This run uses the ASAP7 PDK with modified .lib files. The gates' delay, capacitance and power values were changed, so the results differ from those of the original ASAP7. The other PDK files (.lef, .gds, wire RC) are unchanged.

## src/rtl/bsg_fifo_tracker_pkg.sv

```systemverilog
// rtl/bsg_fifo_tracker_pkg.sv - shared widths, helpers and error causes for the FIFO tracker
//
// Purpose: width helper functions and the error-cause encoding shared by
//          bsg_fifo_tracker_multi and bsg_circular_ptr_arn.
// Ports:   none (package).
package bsg_fifo_tracker_pkg;

  // Pointer width that never collapses to zero bits (a 1-slot buffer still gets a 1-bit pointer).
  function automatic int safe_clog2(input int x);
    return (x <= 1) ? 1 : $clog2(x);
  endfunction

  // Width able to hold every count 0..n inclusive.
  function automatic int cnt_width(input int n);
    return $clog2(n + 1);
  endfunction

  function automatic bit is_pow2(input int x);
    return (x > 0) && ((x & (x - 1)) == 0);
  endfunction

  // Bit positions inside the per-cycle error vector.
  typedef enum logic {
    ERR_ENQ_OVERFLOW  = 1'b0,
    ERR_DEQ_UNDERFLOW = 1'b1
  } err_cause_e;

endpackage

```

## src/rtl/bsg_circular_ptr_arn.sv

```systemverilog
// rtl/bsg_circular_ptr_arn.sv - circular slot pointer with async active-low reset and look-ahead
//
// Purpose: holds a pointer into a ring of slots_p entries and advances it by
//          add_i each cycle, wrapping modulo slots_p.
// Ports:
//   clk        in   clock
//   reset_n_i  in   asynchronous active-low reset
//   add_i      in   slots to advance this cycle (0..max_add_p)
//   ptr_r_o    out  registered pointer
//   ptr_n_o    out  next-cycle pointer, combinational from add_i (0 while in reset)
module bsg_circular_ptr_arn
  import bsg_fifo_tracker_pkg::*;
#(
  parameter  int slots_p      = 8,
  parameter  int max_add_p    = 1,
  localparam int ptr_width_lp = safe_clog2(slots_p),
  localparam int add_width_lp = cnt_width(max_add_p)
) (
  input  logic                    clk,
  input  logic                    reset_n_i,
  input  logic [add_width_lp-1:0] add_i,
  output logic [ptr_width_lp-1:0] ptr_r_o,
  output logic [ptr_width_lp-1:0] ptr_n_o
);

  localparam int sum_width_lp = ptr_width_lp + 1;

  logic [ptr_width_lp-1:0] ptr_q, ptr_d;

  if (slots_p == 1) begin : g_one
    // A single slot: the pointer can only ever be zero.
    logic unused_add;
    assign unused_add = ^add_i;
    assign ptr_d      = '0;
  end else if (is_pow2(slots_p)) begin : g_pow2
    // Power-of-two ring: dropping the carry is the modulo.
    assign ptr_d = ptr_q + ptr_width_lp'(add_i);
  end else begin : g_npow2
    // ptr + add < 2*slots_p, so at most one subtraction of slots_p is needed.
    // Compute both candidates and pick on the sign of (sum - slots_p).
    logic [sum_width_lp-1:0] sum_w;
    logic [sum_width_lp:0]   diff_w;
    assign sum_w  = {1'b0, ptr_q} + sum_width_lp'(add_i);
    assign diff_w = {1'b0, sum_w} - (sum_width_lp + 1)'(slots_p);
    assign ptr_d  = diff_w[sum_width_lp] ? ptr_width_lp'(sum_w) : ptr_width_lp'(diff_w);
  end

  always_ff @(posedge clk or negedge reset_n_i) begin
    if (!reset_n_i) begin
      ptr_q <= '0;
    end else begin
      ptr_q <= ptr_d;
    end
  end

  assign ptr_r_o = ptr_q;
  assign ptr_n_o = reset_n_i ? ptr_d : '0;

endmodule

```

## src/rtl/bsg_fifo_tracker_multi.sv

```systemverilog
// rtl/bsg_fifo_tracker_multi.sv - multi-enqueue/multi-dequeue circular FIFO bookkeeping
//
// Purpose: tracks write/read slots, occupancy and free count for a 1R1W
//          circular buffer of els_p slots accepting up to max_enq_p writes and
//          max_deq_p reads per cycle. Illegal requests set a sticky error.
// Build option: BSG_FIFO_TRACKER_CLAMP_EN clamps counts to legal values so state
//          stays consistent after a violation; otherwise raw counts are used and
//          a simulation-only assertion reports the violation.
// Ports:
//   clk        in   clock
//   reset_n_i  in   asynchronous active-low reset
//   enq_cnt_i  in   entries written this cycle
//   deq_cnt_i  in   entries read this cycle
//   wptr_r_o   out  slot of next write
//   rptr_r_o   out  slot of oldest entry
//   rptr_n_o   out  next-cycle read slot (combinational, for sync-read RAM)
//   occ_r_o    out  entries held
//   free_r_o   out  els_p - occ_r_o
//   full_o     out  occupancy equals els_p
//   empty_o    out  occupancy is zero
//   err_r_o    out  sticky illegal-request flag
module bsg_fifo_tracker_multi
  import bsg_fifo_tracker_pkg::*;
#(
  parameter  int els_p        = 8,
  parameter  int max_enq_p    = 1,
  parameter  int max_deq_p    = 1,
  localparam int ptr_width_lp = safe_clog2(els_p),
  localparam int cnt_width_lp = cnt_width(els_p),
  localparam int enq_width_lp = cnt_width(max_enq_p),
  localparam int deq_width_lp = cnt_width(max_deq_p)
) (
  input  logic                    clk,
  input  logic                    reset_n_i,
  input  logic [enq_width_lp-1:0] enq_cnt_i,
  input  logic [deq_width_lp-1:0] deq_cnt_i,
  output logic [ptr_width_lp-1:0] wptr_r_o,
  output logic [ptr_width_lp-1:0] rptr_r_o,
  output logic [ptr_width_lp-1:0] rptr_n_o,
  output logic [cnt_width_lp-1:0] occ_r_o,
  output logic [cnt_width_lp-1:0] free_r_o,
  output logic                    full_o,
  output logic                    empty_o,
  output logic                    err_r_o
);

  // Two spare bits: free + deq reaches 2*els_p, and occ + enq - deq must not wrap.
  localparam int aw_lp = cnt_width_lp + 2;

  logic [cnt_width_lp-1:0] occ_q, occ_d, free_q, free_d;
  logic                    err_q, err_d;
  logic [aw_lp-1:0]        occ_w, free_w, enq_w, deq_w, enq_use, deq_use, occ_sum;
  logic [1:0]              err_vec;

  always_comb begin
    occ_w   = aw_lp'(occ_q);
    free_w  = aw_lp'(free_q);
    enq_w   = aw_lp'(enq_cnt_i);
    deq_w   = aw_lp'(deq_cnt_i);

    // Reads only see registered occupancy; same-cycle writes are not readable yet.
    err_vec = '0;
    err_vec[ERR_DEQ_UNDERFLOW] = (deq_w > occ_w);
    err_vec[ERR_ENQ_OVERFLOW]  = (enq_w > free_w + deq_w);

`ifdef BSG_FIFO_TRACKER_CLAMP_EN
    deq_use = (deq_w > occ_w) ? occ_w : deq_w;
    enq_use = (enq_w > free_w + deq_use) ? (free_w + deq_use) : enq_w;
`else
    deq_use = deq_w;
    enq_use = enq_w;
`endif

    occ_sum = occ_w + enq_use - deq_use;
    occ_d   = cnt_width_lp'(occ_sum);
    free_d  = cnt_width_lp'(els_p) - occ_d;
    err_d   = err_q | (|err_vec);
  end

  always_ff @(posedge clk or negedge reset_n_i) begin
    if (!reset_n_i) begin
      occ_q  <= '0;
      free_q <= cnt_width_lp'(els_p);
      err_q  <= 1'b0;
    end else begin
      occ_q  <= occ_d;
      free_q <= free_d;
      err_q  <= err_d;
    end
  end

  logic [ptr_width_lp-1:0] wptr_n_unused;

  bsg_circular_ptr_arn #(
    .slots_p   (els_p),
    .max_add_p (max_enq_p)
  ) u_wptr (
    .clk       (clk),
    .reset_n_i (reset_n_i),
    .add_i     (enq_width_lp'(enq_use)),
    .ptr_r_o   (wptr_r_o),
    .ptr_n_o   (wptr_n_unused)
  );

  bsg_circular_ptr_arn #(
    .slots_p   (els_p),
    .max_add_p (max_deq_p)
  ) u_rptr (
    .clk       (clk),
    .reset_n_i (reset_n_i),
    .add_i     (deq_width_lp'(deq_use)),
    .ptr_r_o   (rptr_r_o),
    .ptr_n_o   (rptr_n_o)
  );

  assign occ_r_o  = occ_q;
  assign free_r_o = free_q;
  assign full_o   = (occ_q == cnt_width_lp'(els_p));
  assign empty_o  = (occ_q == '0);
  assign err_r_o  = err_q;

`ifndef BSG_FIFO_TRACKER_CLAMP_EN
`ifndef SYNTHESIS
  always @(posedge clk) begin
    if (reset_n_i) begin
      assert (err_vec == 2'b00)
        else $warning("bsg_fifo_tracker_multi: illegal enq/deq count request");
    end
  end
`endif
`endif

endmodule

```

## config.mk

```make
export PLATFORM = asap7
export DESIGN_NAME = bsg_fifo_tracker_multi
export DESIGN_NICKNAME = d
export VERILOG_FILES = /design/src/rtl/bsg_fifo_tracker_pkg.sv /design/src/rtl/bsg_circular_ptr_arn.sv /design/src/rtl/bsg_fifo_tracker_multi.sv
export SDC_FILE = /design/constraint.sdc
export NUM_CORES = 1
export LEC_CHECK = 0
export BUFFER_PORTS_ARGS = -buffer_cell BUFx2_ASAP7_75t_R
export CAP_MARGIN = 20
export CORE_MARGIN = 1.5
export CORE_UTILIZATION = 55
export CORNER = TC
export CTS_CLUSTER_DIAMETER = 20
export DETAILED_ROUTE_END_ITERATION = 10
export PLACE_DENSITY_LB_ADDON = 0.2
export SLEW_MARGIN = 30
export SYNTH_ARGS = -nofsm -noshare
export SYNTH_HDL_FRONTEND = slang
export SYNTH_HIERARCHICAL = 1
export SYNTH_MINIMUM_KEEP_SIZE = 0
export SYNTH_SLANG_ARGS = --single-unit
export TC_NLDM_LIB_FILES = /design/modified/asap7sc7p5t_AO_RVT_TT_nldm_211120.lib /design/modified/asap7sc7p5t_INVBUF_RVT_TT_nldm_220122.lib /design/modified/asap7sc7p5t_OA_RVT_TT_nldm_211120.lib /design/modified/asap7sc7p5t_SIMPLE_RVT_TT_nldm_211120.lib /design/modified/asap7sc7p5t_SEQ_RVT_TT_nldm_220123.lib
```

## constraint.sdc

```tcl
# times in ps, capacitances in fF
create_clock -name clk -period 420 [get_ports clk]
set_input_delay 42 -clock clk [delete_from_list [all_inputs] [get_ports clk]]
set_output_delay 42 -clock clk [all_outputs]
set_load 0.5 [all_outputs]
```

## asap7_excerpts/config.mk

```make
# Excerpt of asap7/config.mk
# A value set with ?= is a default, which the design's own settings replace.
export DONT_USE_CELLS          = *x1p*_ASAP7* *xp*_ASAP7*
export DONT_USE_CELLS          += SDF* ICG*
export IO_PLACER_H             ?= M4
export IO_PLACER_V             ?= M5
export PLACE_DENSITY ?= 0.60
export MIN_ROUTING_LAYER       ?= M2
export MIN_CLK_ROUTING_LAYER   ?= M4
export MAX_ROUTING_LAYER       ?= M7
```

## asap7_excerpts/tech.lef

```lef
# Excerpt of asap7/lef/asap7_tech_1x_201209.lef
LAYER M2
  TYPE ROUTING ;
  DIRECTION HORIZONTAL ;
  WIDTH 0.018 ;
  PITCH 0.045 0.036 ;
END M2
LAYER M3
  TYPE ROUTING ;
  DIRECTION VERTICAL ;
  PITCH 0.036 ;
  WIDTH 0.018 ;
END M3
LAYER M4
  TYPE ROUTING ;
  DIRECTION HORIZONTAL ;
  PITCH 0.048 ;
  WIDTH 0.024 ;
END M4
LAYER M5
  TYPE ROUTING ;
  DIRECTION VERTICAL ;
  PITCH 0.048 ;
  WIDTH 0.024 ;
END M5
LAYER M6
  TYPE ROUTING ;
  DIRECTION HORIZONTAL ;
  PITCH 0.064 ;
  WIDTH 0.032 ;
END M6
LAYER M7
  TYPE ROUTING ;
  DIRECTION VERTICAL ;
  PITCH 0.064 ;
  WIDTH 0.032 ;
  TYPE ROUTING ;
  DIRECTION VERTICAL ;
END M7
# Excerpt of asap7/lef/asap7sc7p5t_28_R_1x_220121a.lef
SITE asap7sc7p5t
  CLASS CORE ;
  SIZE 0.054 BY 0.270 ;
END asap7sc7p5t
```

## asap7_excerpts/setRC.tcl

```tcl
# Excerpt of asap7/setRC.tcl
# kohm/um and fF/um, for estimates until the routed wires are extracted.
set_layer_rc -layer M2 -resistance 4.62311E-02 -capacitance 1.84542E-01
set_layer_rc -layer M3 -resistance 3.63251E-02 -capacitance 1.53955E-01
set_layer_rc -layer M4 -resistance 2.03083E-02 -capacitance 1.89434E-01
set_layer_rc -layer M5 -resistance 1.93005E-02 -capacitance 1.71593E-01
set_layer_rc -layer M6 -resistance 1.18619E-02 -capacitance 1.76146E-01
set_layer_rc -layer M7 -resistance 1.25311E-02 -capacitance 1.47030E-01
set_wire_rc -signal -resistance 3.23151E-02 -capacitance 1.73323E-01
set_wire_rc -clock -resistance 5.13971E-02 -capacitance 1.44549E-01
```

## asap7_excerpts/modified/cells.lib

```liberty
/* Modified .lib (not the original ASAP7 values) */
/* An excerpt, not the whole library; the values are the modified ones that the flow read. It holds,
   for a selection of cell families, the type with the most total area after synthesis. It also
   covers part of the worst setup path after layout. Some of that path's arcs have their delay
   table, with only the index points near the path's slews and loads. Where several tables fit an
   arc's edges, the slowest sets its delay; tables that set no delay on this path are left out.
   Further tables are examples, with their first few index points only. All files have the units and
   conditions of the first. Other cells, attributes and tables are omitted. */
/* /design/modified/asap7sc7p5t_AO_RVT_TT_nldm_211120.lib (modified) */
library (asap7sc7p5t_AO_RVT_TT_nldm_211120) {
  delay_model : table_lookup;
  capacitive_load_unit (1,ff);
  leakage_power_unit : "1pW";
  time_unit : "1ps";
  voltage_unit : "1V";
  input_threshold_pct_fall : 50;
  input_threshold_pct_rise : 50;
  nom_voltage : 0.7;
  output_threshold_pct_fall : 50;
  output_threshold_pct_rise : 50;
  slew_lower_threshold_pct_fall : 10;
  slew_lower_threshold_pct_rise : 10;
  slew_upper_threshold_pct_fall : 90;
  slew_upper_threshold_pct_rise : 90;
  lu_table_template (delay_template_7x7_x1) {
    variable_1 : input_net_transition;
    variable_2 : total_output_net_capacitance;
  }
  cell (AO21x2_ASAP7_75t_R) {
    area : 0.10206;
    leakage_power () {
      value : 119.393;
    }
    pin (Y) {
      direction : output;
      function : "(A1 * A2) + (B)";
      max_capacitance : 92.16;
      timing () {
        related_pin : "A1";
        timing_sense : positive_unate;
        timing_type : combinational;
        cell_rise (delay_template_7x7_x1) {
          index_1 ("5, 10, 20");
          index_2 ("1.44, 2.88");
          values ( \
            "19.27, 22.7468", \
            "20.3586, 23.8293", \
            "22.475, 25.9283" \
          );
        }
      }
    }
    pin (A1) {
      direction : input;
      capacitance : 0.717677;
    }
    pin (A2) {
      direction : input;
      capacitance : 0.737622;
    }
    pin (B) {
      direction : input;
      capacitance : 0.738455;
    }
  }
}
/* /design/modified/asap7sc7p5t_INVBUF_RVT_TT_nldm_220122.lib (modified) */
library (asap7sc7p5t_INVBUF_RVT_TT_nldm_211120) {
  lu_table_template (delay_template_7x7_x1) {
    variable_1 : input_net_transition;
    variable_2 : total_output_net_capacitance;
  }
  cell (BUFx2_ASAP7_75t_R) {
    area : 0.0729;
    leakage_power () {
      value : 122.783;
    }
    pin (Y) {
      direction : output;
      function : "A";
      max_capacitance : 92.16;
      timing () {
        related_pin : "A";
        timing_sense : positive_unate;
        timing_type : combinational;
        cell_rise (delay_template_7x7_x1) {
          index_1 ("5, 10");
          index_2 ("1.44, 2.88");
          values ( \
            "9.76929, 11.682", \
            "10.7948, 12.6673" \
          );
        }
      }
    }
    pin (A) {
      direction : input;
      capacitance : 0.715934;
    }
  }
  cell (INVx1_ASAP7_75t_R) {
    area : 0.04374;
    leakage_power () {
      value : 37.3459;
    }
    pin (Y) {
      direction : output;
      function : "!A";
      max_capacitance : 46.08;
      timing () {
        related_pin : "A";
        timing_sense : negative_unate;
        timing_type : combinational;
        cell_rise (delay_template_7x7_x1) {
          index_1 ("5, 10, 20");
          index_2 ("0.72, 1.44");
          values ( \
            "5.24943, 7.47935", \
            "6.61151, 8.82808", \
            "8.81083, 11.6041" \
          );
        }
      }
    }
    pin (A) {
      direction : input;
      capacitance : 0.843102;
    }
  }
}
/* /design/modified/asap7sc7p5t_OA_RVT_TT_nldm_211120.lib (modified) */
library (asap7sc7p5t_OA_RVT_TT_nldm_211120) {
  lu_table_template (delay_template_7x7_x1) {
    variable_1 : input_net_transition;
    variable_2 : total_output_net_capacitance;
  }
  cell (OAI21x1_ASAP7_75t_R) {
    area : 0.11664;
    leakage_power () {
      value : 126.077;
    }
    pin (Y) {
      direction : output;
      function : "(!A1 * !A2) + (!B)";
      max_capacitance : 46.08;
      timing () {
        related_pin : "A1";
        timing_sense : negative_unate;
        timing_type : combinational;
        cell_rise (delay_template_7x7_x1) {
          index_1 ("5, 10, 20");
          index_2 ("0.72, 1.44");
          values ( \
            "11.0548, 14.1041", \
            "12.678, 15.7579", \
            "16.0449, 19.2846" \
          );
        }
      }
    }
    pin (A1) {
      direction : input;
      capacitance : 1.07903;
    }
    pin (A2) {
      direction : input;
      capacitance : 0.923922;
    }
    pin (B) {
      direction : input;
      capacitance : 1.21317;
    }
  }
}
/* /design/modified/asap7sc7p5t_SIMPLE_RVT_TT_nldm_211120.lib (modified) */
library (asap7sc7p5t_SIMPLE_RVT_TT_nldm_211120) {
  lu_table_template (delay_template_7x7_x1) {
    variable_1 : input_net_transition;
    variable_2 : total_output_net_capacitance;
  }
  power_lut_template (power_template_7x7_x1) {
    variable_1 : input_transition_time;
    variable_2 : total_output_net_capacitance;
  }
  cell (AND2x2_ASAP7_75t_R) {
    area : 0.08748;
    leakage_power () {
      value : 112.34;
    }
    pin (Y) {
      direction : output;
      function : "(A * B)";
      max_capacitance : 92.16;
      timing () {
        related_pin : "B";
        timing_sense : positive_unate;
        timing_type : combinational;
        cell_fall (delay_template_7x7_x1) {
          index_1 ("10, 20, 40");
          index_2 ("1.44, 2.88");
          values ( \
            "16.3513, 18.8095", \
            "19.2543, 21.6965", \
            "24.3578, 26.8847" \
          );
        }
      }
      internal_power () {
        related_pin : "B";
        rise_power (power_template_7x7_x1) {
          index_1 ("5, 10, 20");
          index_2 ("1.44, 2.88, 5.76");
          values ( \
            "0.210116, 0.219629, 0.229369", \
            "0.206058, 0.215466, 0.22543", \
            "0.198748, 0.204208, 0.212897" \
          );
        }
      }
    }
    pin (A) {
      direction : input;
      capacitance : 0.536492;
    }
    pin (B) {
      direction : input;
      capacitance : 0.584217;
    }
  }
  cell (FAx1_ASAP7_75t_R) {
    area : 0.20412;
    leakage_power () {
      value : 152.776;
    }
    pin (CON) {
      direction : output;
      function : "(!A * !B) + (!A * !CI) + (!B * !CI)";
      max_capacitance : 46.08;
      timing () {
        related_pin : "CI";
        timing_sense : negative_unate;
        timing_type : combinational;
        when : "(!A * B)";
        cell_rise (delay_template_7x7_x1) {
          index_1 ("5, 10");
          index_2 ("0.72, 1.44");
          values ( \
            "10.9322, 14.3717", \
            "11.8427, 15.2678" \
          );
        }
      }
    }
    pin (SN) {
      direction : output;
      function : "(A * B * !CI) + (A * !B * CI) + (!A * B * CI) + (!A * !B * !CI)";
      max_capacitance : 46.08;
    }
    pin (A) {
      direction : input;
      capacitance : 1.93658;
    }
    pin (B) {
      direction : input;
      capacitance : 2.11651;
    }
    pin (CI) {
      direction : input;
      capacitance : 1.58413;
    }
  }
  cell (NAND2x1_ASAP7_75t_R) {
    area : 0.08748;
    leakage_power () {
      value : 42.8807;
    }
    pin (Y) {
      direction : output;
      function : "(!A) + (!B)";
      max_capacitance : 46.08;
      timing () {
        related_pin : "A";
        timing_sense : negative_unate;
        timing_type : combinational;
        cell_rise (delay_template_7x7_x1) {
          index_1 ("5, 10");
          index_2 ("0.72, 1.44");
          values ( \
            "9.75447, 12.5408", \
            "11.3669, 14.2448" \
          );
        }
      }
    }
    pin (A) {
      direction : input;
      capacitance : 1.03969;
    }
    pin (B) {
      direction : input;
      capacitance : 1.03985;
    }
  }
  cell (NOR2x1_ASAP7_75t_R) {
    area : 0.08748;
    leakage_power () {
      value : 41.852;
    }
    pin (Y) {
      direction : output;
      function : "(!A * !B)";
      max_capacitance : 46.08;
      timing () {
        related_pin : "A";
        timing_sense : negative_unate;
        timing_type : combinational;
        cell_rise (delay_template_7x7_x1) {
          index_1 ("5, 10");
          index_2 ("0.72, 1.44, 2.88");
          values ( \
            "8.07165, 10.5117, 15.3186", \
            "9.37932, 11.8386, 16.6705" \
          );
        }
      }
    }
    pin (A) {
      direction : input;
      capacitance : 1.17159;
    }
    pin (B) {
      direction : input;
      capacitance : 1.1901;
    }
  }
  cell (OR3x1_ASAP7_75t_R) {
    area : 0.08748;
    pin (Y) {
      direction : output;
      function : "(A) + (B) + (C)";
      max_capacitance : 46.08;
      timing () {
        related_pin : "C";
        timing_sense : positive_unate;
        timing_type : combinational;
        cell_fall (delay_template_7x7_x1) {
          index_1 ("5, 10, 20");
          index_2 ("0.72, 1.44, 2.88");
          values ( \
            "27.9606, 31.5357, 37.4773", \
            "29.074, 32.6708, 38.621", \
            "31.1625, 34.7543, 40.6799" \
          );
        }
      }
    }
    pin (A) {
      direction : input;
      capacitance : 0.556018;
    }
    pin (B) {
      direction : input;
      capacitance : 0.519878;
    }
    pin (C) {
      direction : input;
      capacitance : 0.520147;
    }
  }
  cell (OR3x2_ASAP7_75t_R) {
    area : 0.10206;
    leakage_power () {
      value : 72.7541;
    }
    pin (Y) {
      direction : output;
      function : "(A) + (B) + (C)";
      max_capacitance : 92.16;
    }
    pin (A) {
      direction : input;
      capacitance : 0.555972;
    }
    pin (B) {
      direction : input;
      capacitance : 0.518045;
    }
    pin (C) {
      direction : input;
      capacitance : 0.545642;
    }
  }
  cell (TIEHIx1_ASAP7_75t_R) {
    area : 0.04374;
    leakage_power () {
      value : 0.824223;
    }
    pin (H) {
      direction : output;
      function : "1";
    }
  }
  cell (XNOR2x1_ASAP7_75t_R) {
    area : 0.17496;
    pin (Y) {
      direction : output;
      function : "(A * B) + (!A * !B)";
      max_capacitance : 46.08;
      timing () {
        related_pin : "B";
        timing_sense : positive_unate;
        timing_type : combinational;
        when : "A";
        cell_fall (delay_template_7x7_x1) {
          index_1 ("10, 20, 40");
          index_2 ("1.44, 2.88, 5.76");
          values ( \
            "15.7657, 19.0206, 25.1768", \
            "18.338, 21.5842, 27.7471", \
            "22.6045, 25.9173, 32.0788" \
          );
        }
      }
    }
    pin (A) {
      direction : input;
      capacitance : 1.45878;
    }
    pin (B) {
      direction : input;
      capacitance : 1.4557;
    }
  }
  cell (XNOR2x2_ASAP7_75t_R) {
    area : 0.16038;
    leakage_power () {
      value : 132.461;
    }
    pin (Y) {
      direction : output;
      function : "(A * B) + (!A * !B)";
      max_capacitance : 92.16;
      internal_power () {
        related_pin : "B";
        when : "!A";
        rise_power (power_template_7x7_x1) {
          index_1 ("5, 10, 20");
          index_2 ("1.44, 2.88");
          values ( \
            "0.543557, 0.552257", \
            "0.539163, 0.547502", \
            "0.532691, 0.541031" \
          );
        }
      }
    }
    pin (A) {
      direction : input;
      capacitance : 0.933749;
    }
    pin (B) {
      direction : input;
      capacitance : 0.902734;
    }
  }
}
/* /design/modified/asap7sc7p5t_SEQ_RVT_TT_nldm_220123.lib (modified) */
library (asap7sc7p5t_SEQ_RVT_TT_nldm_220123) {
  lu_table_template (delay_template_7x7) {
    variable_1 : input_net_transition;
    variable_2 : total_output_net_capacitance;
  }
  power_lut_template (passive_power_template_7x1) {
    variable_1 : input_transition_time;
  }
  cell (DFFASRHQNx1_ASAP7_75t_R) {
    area : 0.37908;
    leakage_power () {
      value : 245.272;
    }
    pin (QN) {
      direction : output;
      function : "IQN";
      max_capacitance : 46.08;
      timing () {
        related_pin : "CLK";
        timing_sense : non_unate;
        timing_type : rising_edge;
        cell_fall (delay_template_7x7) {
          index_1 ("5, 10, 20");
          index_2 ("2.88, 5.76, 11.52");
          values ( \
            "40.3297, 48.3872, 61.356", \
            "41.3672, 49.4247, 62.3964", \
            "43.3837, 51.4426, 64.4154" \
          );
        }
      }
    }
    pin (CLK) {
      direction : input;
      capacitance : 0.648059;
      internal_power () {
        when : "(!D * !RESETN * !SETN * !QN)";
        rise_power (passive_power_template_7x1) {
          index_1 ("5, 10, 20");
          values ( \
            "0.331097, 0.327494, 0.321443" \
          );
        }
      }
    }
    pin (D) {
      direction : input;
      capacitance : 0.786351;
    }
    pin (RESETN) {
      direction : input;
      capacitance : 1.03571;
    }
    pin (SETN) {
      direction : input;
      capacitance : 1.51123;
    }
    ff (IQN,IQNN) {
      clear : "!SETN";
      clocked_on : "CLK";
      next_state : "!D";
      preset : "!RESETN";
    }
  }
}
```

Results with the modified .lib:
# Yosys cells after proc, flatten, opt, wreduce, memory -nomap -nowiden
# Index checks and enable logic that the tools add are counted.
[word_totals]
rom_bits = 0
latch_bits = 0
out_inout_bits = 20
regBits = 15
ramBits = 0
memories = 0
[op_classes]
n_eq_ne = 1
n_reduce_logical = 2
shifts = 0
n_mux = 1
bitwise_logic = 1
order_cmp = 2
add_sub_neg = 6
mul = 0
div_mod_pow = 0
[ops]
columns = ["operator", "n"]
rows = [
  ["$add 3x1->3", 2],
  ["$add 4x1->5", 1],
  ["$gt 1x5->1", 1],
  ["$add 4x1->4", 1],
  ["$eq 4x4->1 const B", 1],
  ["$gt 1x4->1", 1],
  ["$logic_not 4->1", 1],
  ["$sub 4x1->4", 1],
  ["$sub 4x4->4 const A", 1],
  ["$mux 3", 1],
  ["$reduce_or 2->1", 1],
  ["$or 1x1->1", 1],
]

# Longest topological paths before layout
[depth]
depth_word = 4
mapped_depth = 6
ltp_nobuf = 6

# Hierarchy
# Netlist, hierarchy kept.
[by_module_without_submodules]
columns = ["module", "area_each_um2", "cells_per_inst", "n_inst"]
rows = [
  ["bsg_fifo_tracker_multi", 6.430, 43, 1],
  ["bsg_circular_ptr_arn", 2.435, 18, 2],
]

# Least setup slack after synthesis
# OpenSTA, ideal clock, no wires.
[synth_timing]
path_type = "register to register"
start = "register free_r_o[0] (netlist name)"
end = "register free_q[3] (netlist: free_r_o[3])"
stages_incl_launch_ff = 7
setup_ps = 12.7
period_less_slack_ps = 185.8
setup_slack_ps = 234.2
t_arrival_ps = 173.1
n_path_buf = 0
cell_sequence = "DFFASRHQNx1 -> XNOR2x1 -> AND2x2 -> FAx1 -> XNOR2x2 -> OR3x1 -> XNOR2x1"
[synth_lines]
columns = ["item", "line_no", "source"]
rows = [
  ["end signal, assigned", "bsg_fifo_tracker_multi.sv:83", "free_q <= cnt_width_lp'(els_p);"],
  ["end signal, assigned", "bsg_fifo_tracker_multi.sv:87", "free_q <= free_d;"],
  ["end, declared", "bsg_fifo_tracker_multi.sv:50", "logic [cnt_width_lp-1:0] occ_q, occ_d, free_q, free_d;"],
]

# The excerpt's cells in the synthesized netlist
[synth_cells_by_type]
columns = ["cell", "n", "total_area_um2"]
rows = [
  ["DFFASRHQNx1", 14, 5.307],
  ["XNOR2x2", 6, 0.962],
  ["AND2x2", 10, 0.875],
  ["XNOR2x1", 5, 0.875],
  ["INVx1", 18, 0.787],
  ["AO21x2", 2, 0.204],
  ["FAx1", 1, 0.204],
  ["OR3x2", 2, 0.204],
  ["TIEHIx1", 3, 0.131],
  ["OAI21x1", 1, 0.117],
  ["NAND2x1", 1, 0.087],
  ["NOR2x1", 1, 0.087],
  ["OR3x1", 1, 0.087],
  ["BUFx2", 1, 0.073],
  ["other types (7)", 13, 1.298],
  ["total", 79, 11.300],
]

# Worst setup path after layout, arc by arc
# Extracted parasitics: loads include the wires, and delays are computed at the effective capacitance, not at the whole load.
[layout_path_start]
path_type = "register to register"
launch_clock_arrival_ps = 24.9
[layout_arcs]
columns = ["cell", "pins", "edge_in_out", "input_wire_delay_ps", "in_slew_ps", "fanout", "load_fF", "cell_delay_ps", "out_arrival_ps"]
rows = [
  ["DFFASRHQNx1", "CLK to QN", "rise to fall", 0.0, 17.1, 5, 5.02, 48.6, 73.5],
  ["XNOR2x1", "B to Y", "fall to fall", 0.3, 32.7, 2, 2.37, 23.1, 96.8],
  ["AND2x2", "B to Y", "fall to fall", 0.2, 17.7, 1, 1.77, 19.1, 116.2],
  ["FAx1", "CI to CON", "fall to rise", 0.1, 8.9, 1, 1.14, 13.6, 129.9],
  ["XNOR2x2", "A to Y", "rise to fall", 0.1, 24.9, 3, 3.05, 31.7, 161.7],
  ["OR3x1", "C to Y", "fall to fall", 0.5, 13.3, 2, 2.43, 37.3, 199.5],
  ["AND2x2", "B to Y", "fall to fall", 0.2, 24.1, 1, 0.82, 19.2, 219.0],
]
[layout_path_end]
t_arrival_ps = 219.0
t_required_ps = 441.2
setup_slack_ps = 222.2

Results with the modified .lib:
==> impl_metrics.yaml <==
final_layout:
  syn_to_final_growth_pct: 29.38
  drive_gt1_frac: 0.4091
  diodes: 0
  final_nets: 117
  final_cell_mix: "26 x BUFx2, 18 x INVx1, 14 x DFFASRHQNx1, 14 x TIEHIx1, 8 x AND2x2"
  final_common_cell: "BUFx2"
floorplan:
  dieArea_um2: 55.28
  start_util: 0.6107
  die_h_um: 7.435
  coreArea_um2: 17.71
  die_x_um: 7.435
  ioPinCount: 24
  row_count: 15
routing:
  firstDrtPassIters: 2
  wl_um: 190
  wire_per_inst_um: 1.357
  drc_errors: 0
  num_vias: 701
  avgViaCountPerCell: 5.007
  antenna_left: 0
  drtIter0Drc: 9
pwr:
  total_power_mw: 0.3139
  leakage_nw: 6.600
  power_density_mw_per_mm2: 22420
  worst_ir_drop_vdd_uv: 6870
critical_path:
  critPathBufInv: 0
  critPathMostFrequentCell: "AND2x2"
  r2r_cells: 6
  critPathRequiredTime_ps: 441
  cp_data_arrival_time_ps: 219
  cp_max_fo: 5
  critPathKind: "reg2reg"
  cp-end-kind: "flip-flop"
  path_cells: "XNOR2x1, AND2x2, FAx1, XNOR2x2, OR3x1, AND2x2"
  r2r_slack_ps: 222
  rr_endpoint: "free_r_o[2]"
  max_stage_delay_ps: 49
  critPathTopFamily: "simple AND/OR/NAND/NOR gates"
  reg2reg_from: "free_r_o[0]"
  slowest_stage: "DFFASRHQNx1"
  critPathLaunchType: "flip-flop"
clock_network:
  htreeDepth: 1
  cts_setup_buffers: 0
  cts_buffers: 3
  holdBufCountCts: 0
  cts_buffer_depth: 2
  cts_resized: 0
  cts_sinks: 14
  clk_pin_slew_worst_paths_ps: 17
  cts_tree: "done"
  clk_latency_ps: 25
  clockRootBuffer: "BUFx2"
timing:
  max_freq_ghz: 5.055
  timing.setup.tns_ps: 0
  rsz0062_at_grt: "no"
  min_period_ps: 197.8
  finalCritPeriodShare: 0.4710
  slew_headroom: 0.8241
  finalSetupViolations: 0
  hold_violations: 0
  worst_slew_pin_slew_ps: 56.27
  fin_skew_ps: 2.287
  final_max_slew_viol_count: 0
yosys:
  synthesis.area_um2: 10.82
  yosysWarnings: 34
  syn_inst: 74
  syn_avg_cell_area_um2: 0.1462
global_routing:
  globalRoute.totalOverflow: 0
  grt_pass1_vias: 708
  grt.total_usage: 0.04315
  grt_max_degree: 19
  grt_pass1_wl_um: 309
placement:
  io_buffers: 23
  globalplace.congestion: 0.4907
  hpwlAfterDp_um: 168.7
worst_hold_path:
  hp-class: "in2async"
flow_run:
  drv_cap: 0
status:
  status: "finished clean"
[where the power goes]
group          switching (mW)  internal, mW
clock network          0.0148        0.0115
registers              0.0189        0.0928
logic                  0.0700         0.106
[cell type report]
cell class	count	area [µm²]
Timing Repair Buffer	23	1.677
Multi-Input combinational cell	37	4.447
Inverter	19	0.8602
Sequential cell	14	5.307
Tap cell	30	0.8748
Clock buffer	3	0.2187
Fill cell	95	3.718
Tie cell	14	0.6124
[layer usage]
metal / GRT usage / up-vias / wire length [µm]
M1: - / 266 / -
M5: 0.01690 / 0 / 8
M2: 0.06619 / 374 / 53
M6: 0 / 0 / 0
M4: 0.01809 / 17 / 14
M3: 0.1057 / 44 / 114
M7: 0 / - / 0
[sequential cells by signal (all words and copies together), names as in the netlist]
register,count
u_wptr/ptr_r_o,3
free_r_o,4
err_r_o,1
occ_r_o,3
u_rptr/ptr_r_o,3
[through the flow]
stage	setup slack (ps)	cells	util	hold slack (ps)	instance area (µm²)
final	222.2	140	0.7901	22.91	14.00
after global routing	216.5	140	0.7901	23.34	14.00
after CTS	221.6	140	0.7901	24.42	14.00
after detailed placement	211.3	137	0.7778	51.68	13.78
after global placement	217.9	137	0.7778	51.46	13.78
after floorplan	234.2	85	-	26.00	11.30
[worst max-delay path by stage]
stage | end | startpoint | slack (ps) | cells after the start
after floorplan | free_r_o[3] | free_r_o[0] | 234 | 6
after global placement | free_r_o[3] | deq_cnt_i | 218 | 7
after detailed placement | free_r_o[3] | deq_cnt_i | 211 | 7
after CTS | free_r_o[2] | free_r_o[0] | 222 | 6
after global routing | free_r_o[2] | free_r_o[0] | 217 | 6
final | free_r_o[2] | free_r_o[0] | 222 | 6
(Power assumes the default switching activity.)
